$ cat src/rtl/av_palette_loader.sv
// av_palette_loader
// Captures a 16-byte GBP palette file from the HPS download channel into a
// shadow buffer, checks that every byte slot was written, and commits the
// foreground/background colours atomically on the next vblank rising edge.
//
// Ports:
//   clk_sys     system clock, all logic on its rising edge
//   reset       asynchronous active-high reset
//   dl_active   palette download in progress
//   dl_wr       one-cycle byte strobe
//   dl_addr     byte offset within the file
//   dl_data     byte value
//   vblank      vertical blank, synchronous to clk_sys
//   color_fg    committed foreground RGB {R,G,B} (shadow bytes 0..2)
//   color_bg    committed background RGB {R,G,B} (shadow bytes 9..11)
//   pal_loaded  sticky, set by the first successful commit
//   busy        high while loading or waiting for vblank
//   err         last download ended with unwritten bytes
module av_palette_loader #(
    parameter logic [23:0] DEF_FG = 24'h828214,
    parameter logic [23:0] DEF_BG = 24'h1A3B49
) (
    input  logic        clk_sys,
    input  logic        reset,
    input  logic        dl_active,
    input  logic        dl_wr,
    input  logic [24:0] dl_addr,
    input  logic [7:0]  dl_data,
    input  logic        vblank,
    output logic [23:0] color_fg,
    output logic [23:0] color_bg,
    output logic        pal_loaded,
    output logic        busy,
    output logic        err
);

    typedef enum logic [1:0] {
        ST_IDLE,
        ST_LOAD,
        ST_PENDING
    } state_t;

    state_t      state, state_next;
    logic        dl_active_d, vblank_d;
    logic [7:0]  shadow [16];
    logic [15:0] mask, mask_next;
    logic        err_next;
    logic        commit;
    logic        dl_rise, dl_fall, vb_rise;
    logic        byte_hit;
    logic [3:0]  byte_idx;

    assign dl_rise  = dl_active & ~dl_active_d;
    assign dl_fall  = ~dl_active & dl_active_d;
    assign vb_rise  = vblank & ~vblank_d;
    assign byte_hit = dl_wr & dl_active & (dl_addr < 25'd16);
    assign byte_idx = dl_addr[3:0];
    assign busy     = (state != ST_IDLE);

    // Byte writes are gated only by dl_active, so a strobe in the same cycle
    // as the dl_active rise lands in the freshly cleared mask.
    always_comb begin
        state_next = state;
        mask_next  = mask;
        err_next   = err;
        commit     = 1'b0;
        if (dl_rise) begin
            // A new download abandons any pending commit.
            mask_next  = '0;
            err_next   = 1'b0;
            state_next = ST_LOAD;
        end else begin
            case (state)
                ST_LOAD: begin
                    if (dl_fall) begin
                        if (mask == 16'hFFFF) begin
                            state_next = ST_PENDING;
                        end else begin
                            err_next   = 1'b1;
                            state_next = ST_IDLE;
                        end
                    end
                end
                ST_PENDING: begin
                    if (vb_rise) begin
                        commit     = 1'b1;
                        state_next = ST_IDLE;
                    end
                end
                default: ;
            endcase
        end
        if (byte_hit) begin
            mask_next[byte_idx] = 1'b1;
        end
    end

    always_ff @(posedge clk_sys or posedge reset) begin
        if (reset) begin
            state       <= ST_IDLE;
            mask        <= '0;
            err         <= 1'b0;
            dl_active_d <= 1'b0;
            vblank_d    <= 1'b0;
            color_fg    <= DEF_FG;
            color_bg    <= DEF_BG;
            pal_loaded  <= 1'b0;
        end else begin
            state       <= state_next;
            mask        <= mask_next;
            err         <= err_next;
            dl_active_d <= dl_active;
            vblank_d    <= vblank;
            if (commit) begin
                color_fg   <= {shadow[0], shadow[1], shadow[2]};
                color_bg   <= {shadow[9], shadow[10], shadow[11]};
                pal_loaded <= 1'b1;
            end
        end
    end

    // Shadow contents need no reset: the mask decides whether they are used.
    always_ff @(posedge clk_sys) begin
        if (byte_hit) begin
            shadow[byte_idx] <= dl_data;
        end
    end

endmodule

$ cat config.mk
export PLATFORM = asap7
export DESIGN_NAME = av_palette_loader
export DESIGN_NICKNAME = d
export VERILOG_FILES = /design/src/rtl/av_palette_loader.sv
export SDC_FILE = /design/constraint.sdc
export NUM_CORES = 1
export LEC_CHECK = 0
export ABC_AREA = 0
export BUFFER_PORTS_ARGS = -buffer_cell BUFx4_ASAP7_75t_R
export CORE_ASPECT_RATIO = 0.6
export CORE_MARGIN = 1.5
export CORE_UTILIZATION = 57
export CORNER = BC
export DETAILED_ROUTE_END_ITERATION = 12
export GPL_TIMING_DRIVEN = 0
export HOLD_SLACK_MARGIN = 3.0
export PLACE_DENSITY = 0.81
export SKIP_LAST_GASP = 1
export SLEW_MARGIN = 0
export SYNTH_ARGS = -nofsm -noshare
export SYNTH_HDL_FRONTEND = slang
export SYNTH_SLANG_ARGS = --single-unit
export TNS_END_PERCENT = 1
$ cat constraint.sdc
# times in ps, capacitances in fF
create_clock -name clk_sys -period 270 [get_ports clk_sys]
set_input_delay 27 -clock clk_sys [delete_from_list [all_inputs] [get_ports clk_sys]]
set_output_delay 27 -clock clk_sys [all_outputs]
set_load 10 [all_outputs]
# After elaboration in Yosys (flattened, before gate mapping)
# Memory sizes are Yosys's and may differ from the RTL's. A register that Yosys moved wholly into a read port is not among the register bits.
# Cells that the tools add are included.
dict set report totals {
  regBits 22
  out_inout_bits 51
  n_memories 1
  in_bits 38
  latchBits 0
  word_cells 50
  mem_bits_ro 0
  ramBits 128
}
# name depth width read_ports rd_ports_with_merged_regs write_ports line
set memory_table {}
lappend memory_table {shadow 16 8 6 6 1 45} ;# logic [7:0] shadow [16];
dict set report op_classes {
  n_reduce_logical 7
  div_mod_pow 0
  shifts 0
  n_eq_ne 6
  bitwise 9
  n_mul 0
  n_lt_le_gt_ge 3
  addsub 0
  muxes 18
}
# cell count
set op_table {}
lappend op_table {{16-bit 2-to-1 mux} 2}
lappend op_table {{25-bit by 5-bit less-than comparator with 1-bit output (second input constant)} 1}
lappend op_table {{16-bit equality test (second input constant)} 1}
lappend op_table {{16-bit bitwise OR} 1}
lappend op_table {{1-bit 2-to-1 mux} 10}
lappend op_table {{2-bit 2-to-1 mux} 4}
lappend op_table {{3-bit inequality test (second input constant)} 2}
lappend op_table {{3-bit AND reduction} 2}
lappend op_table {{2-bit nonzero test} 3}
lappend op_table {{1-bit bitwise AND} 5}
lappend op_table {{4-bit by 5-bit less-than comparator with 1-bit output (second input constant)} 1}
lappend op_table {{1-bit demux with 4-bit select} 1}
lappend op_table {{4-bit by 1-bit greater-or-equal comparator with 1-bit output (second input constant)} 1}
lappend op_table {{2-bit one-hot mux with 2 select lines} 1}
lappend op_table {{1-bit NOT} 3}
lappend op_table {{3-bit nonzero test} 1}
lappend op_table {{2-bit by 1-bit equality test with 1-bit output (second input constant)} 1}
lappend op_table {{2-bit equality test (second input constant)} 1}
lappend op_table {{2-bit inequality test (second input constant)} 1}
lappend op_table {{1-bit logical AND} 1}

# Logic depth before layout (Yosys ltp)
# Gate-level depths: netlist of run 1.
dict set report logic_depth {
  word_depth 6
  mapped_depth 8
  ltp_nobuf 5
}

# Least setup slack after synthesis of run 1
# No wires, ideal clock.
dict set report synth_path {
  kind {flip-flop to flip-flop}
  startpoint {reg state[0]}
  endpoint {reg color_fg[16], read port of shadow}
  stages_incl_launch_ff 7
  path_buffers 3
  slack_ps 82.5
  period_less_slack_ps 187.5
  t_required_ps 255.3
  arrival_time_ps 172.8
  setup_ps 14.7
  cell_sequence {DFFASRHQNx1 AND4x1 BUFx2 NAND2x1 BUFx2 BUFx2 OA21x2}
}
dict set report synth_between {
  elab_chain_len 3
}
# item line
set synth_rtl {}
lappend synth_rtl {{start: declaration} 43} ;# state_t state, state_next;
lappend synth_rtl {{start signal: assignment} 109} ;# state <= state_next;
lappend synth_rtl {{2-bit equality test} 73} ;# case (state)
lappend synth_rtl {{1-bit 2-to-1 mux} 73}
lappend synth_rtl {{1-bit 2-to-1 mux} 67} ;# if (dl_rise) begin
lappend synth_rtl {{end: declaration} 30} ;# output logic [23:0] color_fg,
# Every way passes these cells.
# A chain may end at the register's enable or synchronous reset.

# Final worst setup path of run 1
# Same ends and word-level chain as after synthesis.

==> results_dict.tcl, run 1 <==
set metrics [dict create \
    cp-start-kind "flop" \
    hpwl_mm 1.19 \
    clock_skew_ps 4.74 \
    via_count 5458 \
    area_growth_pct 28.3 \
    dpl_cell_area_um2 86.9 \
    drt-initial-drc-count 141 \
    rr_endpoint "color_fg[16]$_DFFE_PP0P_" \
    drive_above_1_share 0.380 \
    powerDensity_nw_per_um2 16900 \
    max_freq_mhz 4670 \
    synthArstFlopShare 0.593 \
    clock-sinks 118 \
    syn_area_per_cell_um2 0.142 \
    endpoint_kind "flop" \
    post-cts-setup-buffer-count 0 \
    cts_tree "built" \
    path_cells "AND4x1 > BUFx2 > NAND2x1 > BUFx2 > BUFx2 > OA21x2" \
    cp.arrival_ps 260 \
    grt_max_degree 40 \
    placeableCoreArea_um2 122 \
    viasPerCell 6.91 \
    wire_per_inst_um 2.07 \
    hold_start "dl_data[6]" \
    setup_tns_ps 0 \
    cts.path.max_buffers 2 \
    die_area_um2 207 \
    synthesis.area_um2 72.9 \
    firstDrtPassIters 4 \
    ir_worst_vdd_mv 5.75 \
    totalPowerFinal_mw 1.58 \
    yosysSeqAreaShare 0.556 \
    slowest_stage "DFFASRHQNx1" \
    gp_congestion 0.550 \
    status "finished, final reports clean" \
    critPathKind "reg -> reg" \
    critPathMostFrequentCell "BUFx2" \
    yosysTopAreaCellShare 0.364 \
    ctsResizeCount 0 \
    worstHoldEndpoint "shadow[1][6]$_DFFE_PP_" \
    start_util 0.597 \
    post-route-cell-area_um2 93.5 \
    grt_pass1_wl_mm 2.53 \
    ys.warnings.count 1 \
    path_buf_inv 3 \
    grt-ovfl-total 0 \
    final_antenna_net_count 0 \
    yosys.cell_count.top_type "INVx1" \
    placed_cells 734 \
    nNetsFinal 753 \
    grt_pass1_vias 5033 \
    synthTopCellsByArea "DFFASRHQNx1 36%, DFFHQNx1 19%, OA21x2 12%" \
    port_buffers 87 \
    cpPeakStageDelay_ps 58 \
    rr_startpoint "state[0]$_DFFE_PP0P_" \
    finalNonFillerCells 790 \
    globalRouteTotalUtil 0.0971 \
    cts_root_buffer "BUFx4" \
    io_pins 89 \
    num_rows 31 \
    worst_pin_slew_ps 126 \
    cts_buffers 17 \
    hold_ws_ps 4.65 \
    hold_viol 0 \
    hold_class "in -> reg" \
    nFillCells 577 \
    fin_crit_ps 214 \
    maxSlewHeadroom 0.607 \
    setup_viol 0 \
    maxSlewViolCount 0 \
    drc 0 \
    antenna_cells 0 \
    rsz0062_at_grt "no" \
    synth_ff_type "DFFASRHQNx1" \
    required_ps 316 \
    ys_top_cells_by_count "110 x INVx1, 89 x OA21x2, 86 x AO21x1" \
    synth_top_cell_by_area "DFFASRHQNx1" \
    crit_family "buffers and inverters" \
    yosysUniqueCellTypes 28 \
    min_path_cells 3 \
    r2r_cells 6 \
    worst_skew_pair.late_latency_ps 62 \
    h-tree-depth 4 \
    cap_viol_max_count 0 \
    drt-total-wl_mm 1.63 \
    cp_max_fo 10 \
    synthCells 515 \
    path_clk_slew_ps 12 \
    die_x_um 17.6 \
    p_leak_nw 57.6 \
    die_h_um 11.8 \
    reg2reg_slack_ps 56 \
    synth.ff_latch_count 118 \
    fin_crit_sh 0.793 \
]
## what timing repair did
| action | CTS | global route |
|---|---|---|
| endpoints found under the hold margin | 83 | 14 |
| setup endpoints to repair | 0 | 0 |
| hold buffers | 20 | 4 |
## kinds of logic (layout without fill, tap and decap cells)
family,count (synthesis),in the layout,share of synthesized area
AOI/OAI and AO/OA,200,200,0.271
buffers and inverters,140,284,0.0998
DFF,118,118,0.556
other,1,70,0.000600
and+or+nand+nor,56,56,0.0730
## registers in the layout (all words and copies together) (netlist names)
| name | cells |
|---|---|
| shadow | 48 |
| color_bg | 24 |
| color_fg | 24 |
| mask | 16 |
| state | 2 |
| dl_active_d | 1 |
| err | 1 |
| pal_loaded | 1 |
| vblank_d | 1 |
## area by class of cell
cell class                 instances  area, um^2  share of cell area
tap                               62        1.81              0.0193
sequential                       118        40.5               0.433
inverter                         110        4.83              0.0516
multi-input combinational        256        25.0               0.268
tie                               70        3.06              0.0327
clock inverter                    10       0.875             0.00935
timing repair buffer             112        10.9               0.117
clock buffer                      22        3.98              0.0425
buffer                            30        2.46              0.0263
## how the worst max path moves through the flow
stage | start | to | slack (ps) | cells past startpoint
finish | state[0]$_DFFE_PP0P_ | color_fg[16]$_DFFE_PP0P_ | 56 | 6
global route | state[1]$_DFFE_PP0P_ | color_fg[19]$_DFFE_PP0P_ | 49 | 7
CTS | state[0]$_DFFE_PP0P_ | color_fg[16]$_DFFE_PP0P_ | 58 | 6
detailed placement | dl_addr[6] | shadow[2][3]$_DFFE_PP_ | 60 | 8
global placement | reset | color_bg[12]$_DFFE_PP1P_ | -30 | 2
floorplan | reset | color_bg[0]$_DFFE_PP1P_ | 40 | 1
## where the power goes
group          total [mW]  leakage, nW  switching (mW)  internal (mW)
Combinational       0.292         38.2           0.175          0.117
Clock               0.719         4.34           0.297          0.423
Sequential          0.570         15.0         0.00924          0.561
## stage by stage
stage / setup slack [ps] / util
floorplan: 40.2 / -
global placement: -29.7 / 0.710
detailed placement: 59.6 / 0.712
CTS: 57.9 / 0.764
global route: 48.8 / 0.767
finish: 56.0 / 0.767
## tightest hold or removal path, stage by stage
cell    delay, ps
BUFx2          10
BUFx4          21
OA21x2         17
## layout by cell type, fill, tap and decap left out, drive strengths merged, types with 4 or more instances in the layout
cell type	count
DFFASRHQN	70
INV	120
AND3	13
DFFHQN	48
AOI21	7
AO32	9
OAI21	6
OA21	89
BUF	164
AO21	86
NAND2	16
TIEHI	70
OR4	12
AND4	4
## metal layers
metal  routed length (um)  global-route usage
M2                    592               0.228
M3                    759               0.184
M4                    203              0.0306
M5                     78              0.0340
M6                      0                   0
M7                      0                   0
Note: power is estimated with default switching activity, not from simulation.
==> run 2: changes to the inputs <==
--- a/config.mk
+++ b/config.mk
@@ -9,12 +9,12 @@
 export BUFFER_PORTS_ARGS = -buffer_cell BUFx4_ASAP7_75t_R
 export CORE_ASPECT_RATIO = 0.6
 export CORE_MARGIN = 1.5
-export CORE_UTILIZATION = 57
+export CORE_UTILIZATION = 52
 export CORNER = BC
 export DETAILED_ROUTE_END_ITERATION = 12
 export GPL_TIMING_DRIVEN = 0
 export HOLD_SLACK_MARGIN = 3.0
-export PLACE_DENSITY = 0.81
+export PLACE_DENSITY = 0.78
 export SKIP_LAST_GASP = 1
 export SLEW_MARGIN = 0
 export SYNTH_ARGS = -nofsm -noshare
==> constraint.sdc (replaced) <==
# times in ps, capacitances in fF
create_clock -name clk_sys -period 190 [get_ports clk_sys]
set_input_delay 19 -clock clk_sys [delete_from_list [all_inputs] [get_ports clk_sys]]
set_output_delay 19 -clock clk_sys [all_outputs]
set_load 10 [all_outputs]
==> results_dict.tcl, run 2 (synthesis results as in run 1) <==
set metrics [dict create \
    clock_skew_ps 6.10 \
    drc 0 \
    status "finished with violations" \
    m3_usage 0.158 \
    intPower_mw 1.54 \
    die_h_um 12.2 \
    p_switching_uw 704 \
    regMostFlops "shadow" \
    fin_ws_ps -2.81 \
    grt_pass1_vias 4996 \
    m2_length_um 642 \
    nNetsFinal 762 \
    grt-ovfl-total 0 \
    setup_viol 1 \
    port_buffers 87 \
    grt_pass1_wl_mm 2.52 \
    worst_pin_slew_ps 277 \
    reg_top3 "shadow (48), color_bg (24), color_fg (24)" \
    post-route-cell-area_um2 94.6 \
    violations "negative setup slack" \
    cp-start-kind "flop" \
    dr_wl_m4_um 187 \
    hpwl_mm 1.16 \
    dpl_cell_area_um2 86.7 \
    clockPowerShare 0.453 \
    grt_max_degree 71 \
    placeableCoreArea_um2 136 \
    start_util 0.537 \
    drive_above_1_share 0.388 \
    die_area_um2 223 \
    p_leak_nw 58.2 \
    hold_class "in -> reg" \
    powerDensity_nw_per_um2 23700 \
    fin_crit_ps 193 \
    max_freq_mhz 5190 \
    num_rows 33 \
    via_count 5418 \
    cts_buffers 17 \
    drt-total-wl_mm 1.59 \
    cts_root_buffer "BUFx4" \
    critPathKind "reg -> reg" \
    io_pins 89 \
    m4_usage 0.0343 \
    viasPerCell 6.75 \
    largest_reg_flops 48 \
    rsz0062_at_grt "yes" \
    ir_worst_vdd_mv 8.73 \
    seqPwrFrac 0.361 \
    cap_viol_max_count 0 \
    area_growth_pct 29.8 \
    power_switching_share 0.314 \
    maxSlewHeadroom 0.133 \
    hold_viol 0 \
    path_clk_slew_ps 12 \
    drt-initial-drc-count 81 \
    fin_crit_sh 1.01 \
    grt-busiest-layer "M2" \
    required_ps 247 \
    final_cell_mix "109 x INVx1, 89 x OA21x2, 88 x BUFx4" \
    firstDrtPassIters 4 \
    endpoint_kind "flop" \
    final_antenna_net_count 0 \
    gp_congestion 0.558 \
    wl_m3_um 706 \
    die_x_um 18.3 \
    cp_max_fo 2 \
    grt_util_m2 0.219 \
    cp.arrival_ps 250 \
    final_common_cell "INVx1" \
    antenna_cells 0 \
    clock-sinks 118 \
    wire_per_inst_um 1.98 \
    maxSlewViolCount 0 \
    fin_util 0.697 \
    worst_skew_pair.late_latency_ps 63 \
    cts.path.max_buffers 2 \
    h-tree-depth 4 \
    p_comb_frac 0.186 \
    cts_tree "built" \
    globalRouteTotalUtil 0.0879 \
]
run 2: cell types whose count changed in the layout (fill, tap and decap cells not counted):
cell / previous run / this run
BUFx16f: 1 / 0
BUFx2: 51 / 54
BUFx3: 1 / 5
BUFx6f: 3 / 4
BUFx8: 2 / 1
CKINVDCx5p33: 0 / 2
INVx3: 5 / 3
INVx4: 1 / 5
INVx6: 1 / 0
run 2: metal layers:
layer,up-vias,share of wire
M7,-,0
M6,0,0
M5,0,0.034
M4,70,0.12
M3,392,0.44
M2,2918,0.40
M1,2038,-
run 2: power groups by stage:
stage	combinational [mW]	clock [mW]	sequential [mW]
after floorplan	0.279	0	0.829
after global placement	0.398	0	0.830
after detailed placement	0.400	0	0.831
after CTS	0.418	1.02	0.810
after global routing	0.430	1.05	0.811
final	0.416	1.01	0.810
run 2: cell type report:
| class | count | area [um^2] |
|---|---|---|
| Buffer | 30 | 2.61 |
| Clock buffer | 19 | 3.62 |
| Clock inverter | 13 | 1.60 |
| Fill cell | 683 | 41.1 |
| Inverter | 110 | 4.83 |
| Multi-Input combinational cell | 256 | 25.0 |
| Sequential cell | 118 | 40.5 |
| Tap cell | 66 | 1.92 |
| Tie cell | 70 | 3.06 |
| Timing Repair Buffer | 121 | 11.4 |
run 2: worst max-delay path, cell delays in order, from the launching register on:
cell         delay, ps
DFFASRHQNx1         50
OR4x1               31
OR5x1               33
OR4x1               31
AO21x1              17
OA211x2             26
run 2: final timing paths:
path                                     from                       end  slack, ps  cells after the start
max                        mask[11]$_DFF_PP0_           err$_DFFE_PP0P_         -3                      5
max reg2reg                mask[11]$_DFF_PP0_           err$_DFFE_PP0P_         -3                      5
min                                dl_addr[2]        mask[12]$_DFF_PP0_          5                      3
min in group asynchronous               reset  color_fg[12]$_DFFE_PP0P_         10                      2
max in group asynchronous               reset  color_fg[23]$_DFFE_PP1P_         59                      2
min reg2reg                 mask[0]$_DFF_PP0_         mask[0]$_DFF_PP0_         39                      1
run 2: what timing repair did:
| item | in CTS | in global routing |
|---|---|---|
| endpoints found under the hold margin | 68 | 0 |
| endpoints found under the setup margin | 21 | 21 |
| hold buffers | 32 | 0 |
| gates resized for setup | 2 | 4 |
| setup buffers | 2 | 0 |
run 2: through the flow:
step | setup WS, ps | setup TNS, ps | hold slack, ps | cells | total power, mW
floorplan | 2.48 | 0 | 9.03 | 584 | 1.11
global placement | -16.8 | -544 | 26.0 | 737 | 1.23
detailed placement | -18.4 | -632 | 26.1 | 737 | 1.23
CTS | -1.15 | -5.36 | 4.54 | 803 | 2.25
global route | -3.30 | -3.30 | 3.28 | 803 | 2.30
finish | -2.81 | -2.81 | 5.36 | 803 | 2.24
==> run 3: changes to the inputs <==
--- a/config.mk
+++ b/config.mk
@@ -11,6 +11,7 @@
 export CORE_MARGIN = 1.5
 export CORE_UTILIZATION = 52
 export CORNER = BC
+export CTS_BUF_LIST = BUFx8_ASAP7_75t_R BUFx16f_ASAP7_75t_R
 export DETAILED_ROUTE_END_ITERATION = 12
 export GPL_TIMING_DRIVEN = 0
 export HOLD_SLACK_MARGIN = 3.0
==> results_dict.tcl, run 3 (synthesis results as in run 1) <==
set metrics [dict create \
    status "finished with violations" \
    violations "negative setup slack" \
    maxSlewViolCount 0 \
    cp-start-kind "flop" \
    io_pins 89 \
    post-route-cell-area_um2 96.8 \
    h-tree-depth 4 \
    m2_length_um 615 \
    grt_max_degree 71 \
    path_cells "OR4x1 > OR5x1 > OR4x1 > AO21x1 > OA211x2" \
    nNetsFinal 765 \
    critPathKind "reg -> reg" \
    dp_slack_ps -18.4 \
    die_h_um 12.2 \
    fin_ws_ps -0.0141 \
    hold_viol 0 \
    worst_skew_pair.late_latency_ps 60 \
    rsz0062_at_grt "yes" \
    firstDrtPassIters 4 \
    maxSlewHeadroom 0.188 \
    drt-initial-drc-count 92 \
    slowest_stage "DFFASRHQNx1" \
    required_ps 243 \
    nFillCells 673 \
    hpwl_mm 1.16 \
    clock_skew_ps 5.92 \
    viasPerCell 6.78 \
    max_freq_mhz 5260 \
    critPathMostFrequentCell "OR4x1" \
    cp.arrival_ps 243 \
    grt_pass1_vias 5023 \
    drive_above_1_share 0.391 \
    cts_buffers 17 \
    multiInputGateArea_um2 25.1 \
    globalRouteTotalUtil 0.0896 \
    crit_family "simple AND/OR/NAND/NOR gates" \
    gp_congestion 0.558 \
    fin_crit_ps 190 \
    via_count 5468 \
    setup_viol 1 \
    final_antenna_net_count 0 \
    cts_root_buffer "BUFx8" \
    fin_crit_sh 1.00 \
    cpPeakStageDelay_ps 47 \
    regMostFlops "shadow" \
    drc 0 \
    die_area_um2 223 \
    area_growth_pct 32.8 \
    regArea_um2 40.5 \
    path_buf_inv 0 \
    wl_m3_um 732 \
    reg_top3 "shadow (48), color_bg (24), color_fg (24)" \
    num_rows 33 \
    cp_max_fo 2 \
    final_cell_mix "110 x INVx1, 89 x OA21x2, 87 x BUFx4" \
    port_buffers 87 \
    start_util 0.537 \
    ir_worst_vdd_mv 11.8 \
    cts_tree "built" \
    reg2reg_slack_ps -0.01 \
    p_leak_nw 60.8 \
    cts.path.max_buffers 2 \
    grt-ovfl-total 0 \
    die_x_um 18.3 \
    grt_pass1_wl_mm 2.56 \
    worst_pin_slew_ps 260 \
    final_common_cell "INVx1" \
    clock-sinks 118 \
    wire_per_inst_um 2.02 \
    endpoint_kind "flop" \
    powerDensity_nw_per_um2 27000 \
    largest_reg_flops 48 \
    dpl_cell_area_um2 86.7 \
    hold_class "in -> reg" \
    antenna_cells 0 \
    cap_viol_max_count 0 \
    dr_wl_m4_um 212 \
    placeableCoreArea_um2 136 \
    drt-total-wl_mm 1.63 \
    path_clk_slew_ps 10 \
]
[run 3: cell types whose count changed in the layout (fill, tap and decap cells not counted), sizes merged]
cell and change:
BUF +2, INV +1
[run 3: area by class of cell]
| type | count | area share |
|---|---|---|
| clock inverters | 14 | 0.0170 |
| plain buffers | 30 | 0.0268 |
| clock buffers | 18 | 0.0566 |
| well taps | 66 | 0.0199 |
| inverters | 110 | 0.0498 |
| tie cells | 70 | 0.0316 |
| repair buffers | 124 | 0.121 |
| flip-flops and latches | 118 | 0.419 |
| multi-input cells | 256 | 0.259 |
[run 3: routing by layer]
metal	global-route usage	share of wire	up-vias
M1	-	-	2044
M2	0.218	0.38	2905
M3	0.163	0.45	442
M4	0.0326	0.13	77
M5	0.0289	0.041	0
M6	0	0	0
M7	0	0	-
[run 3: per-stage QoR]
step           TNS, ps  std cells   util  total power [mW]  hold slack [ps]
2_1_floorplan        0        584      -              1.11             9.03
3_3_place_gp      -544        737  0.639              1.23             26.0
3_5_place_dp      -632        737  0.639              1.23             26.1
4_1_cts          -25.2        801  0.709              2.61             4.68
5_1_grt          -2.36        806  0.714              2.66             5.16
6_report       -0.0141        806  0.714              2.61             5.86
[run 3: report_power, final]
part / total [mW] / internal (mW) / leakage, nW / switching (mW)
Clock: 1.38 / 0.871 / 6.44 / 0.512
Combinational: 0.416 / 0.167 / 39.3 / 0.249
Sequential: 0.811 / 0.799 / 15.0 / 0.0118
Total: 2.61 / 1.84 / 60.8 / 0.773
[run 3: worst paths after layout]
path / start / to / cells past startpoint
max: mask[11]$_DFF_PP0_ / err$_DFFE_PP0P_ / 5
min: dl_addr[2] / mask[5]$_DFF_PP0_ / 3
max reg2reg: mask[11]$_DFF_PP0_ / err$_DFFE_PP0P_ / 5
min reg2reg: mask[0]$_DFF_PP0_ / mask[0]$_DFF_PP0_ / 1
max in group asynchronous: reset / color_bg[8]$_DFFE_PP1P_ / 2
min in group asynchronous: reset / color_fg[0]$_DFFE_PP0P_ / 2
[run 3: tightest hold or removal path: stages]
cell	delay, ps
BUFx4	18
AND4x2	16
AO32x2	22
[run 3: timing repair]
action,4_1_cts,5_1_grt
pin swaps,0,2
resized for setup,2,4
setup buffers,2,5
hold endpoints to repair,65,0
hold buffers,30,0
setup endpoints to repair,21,23
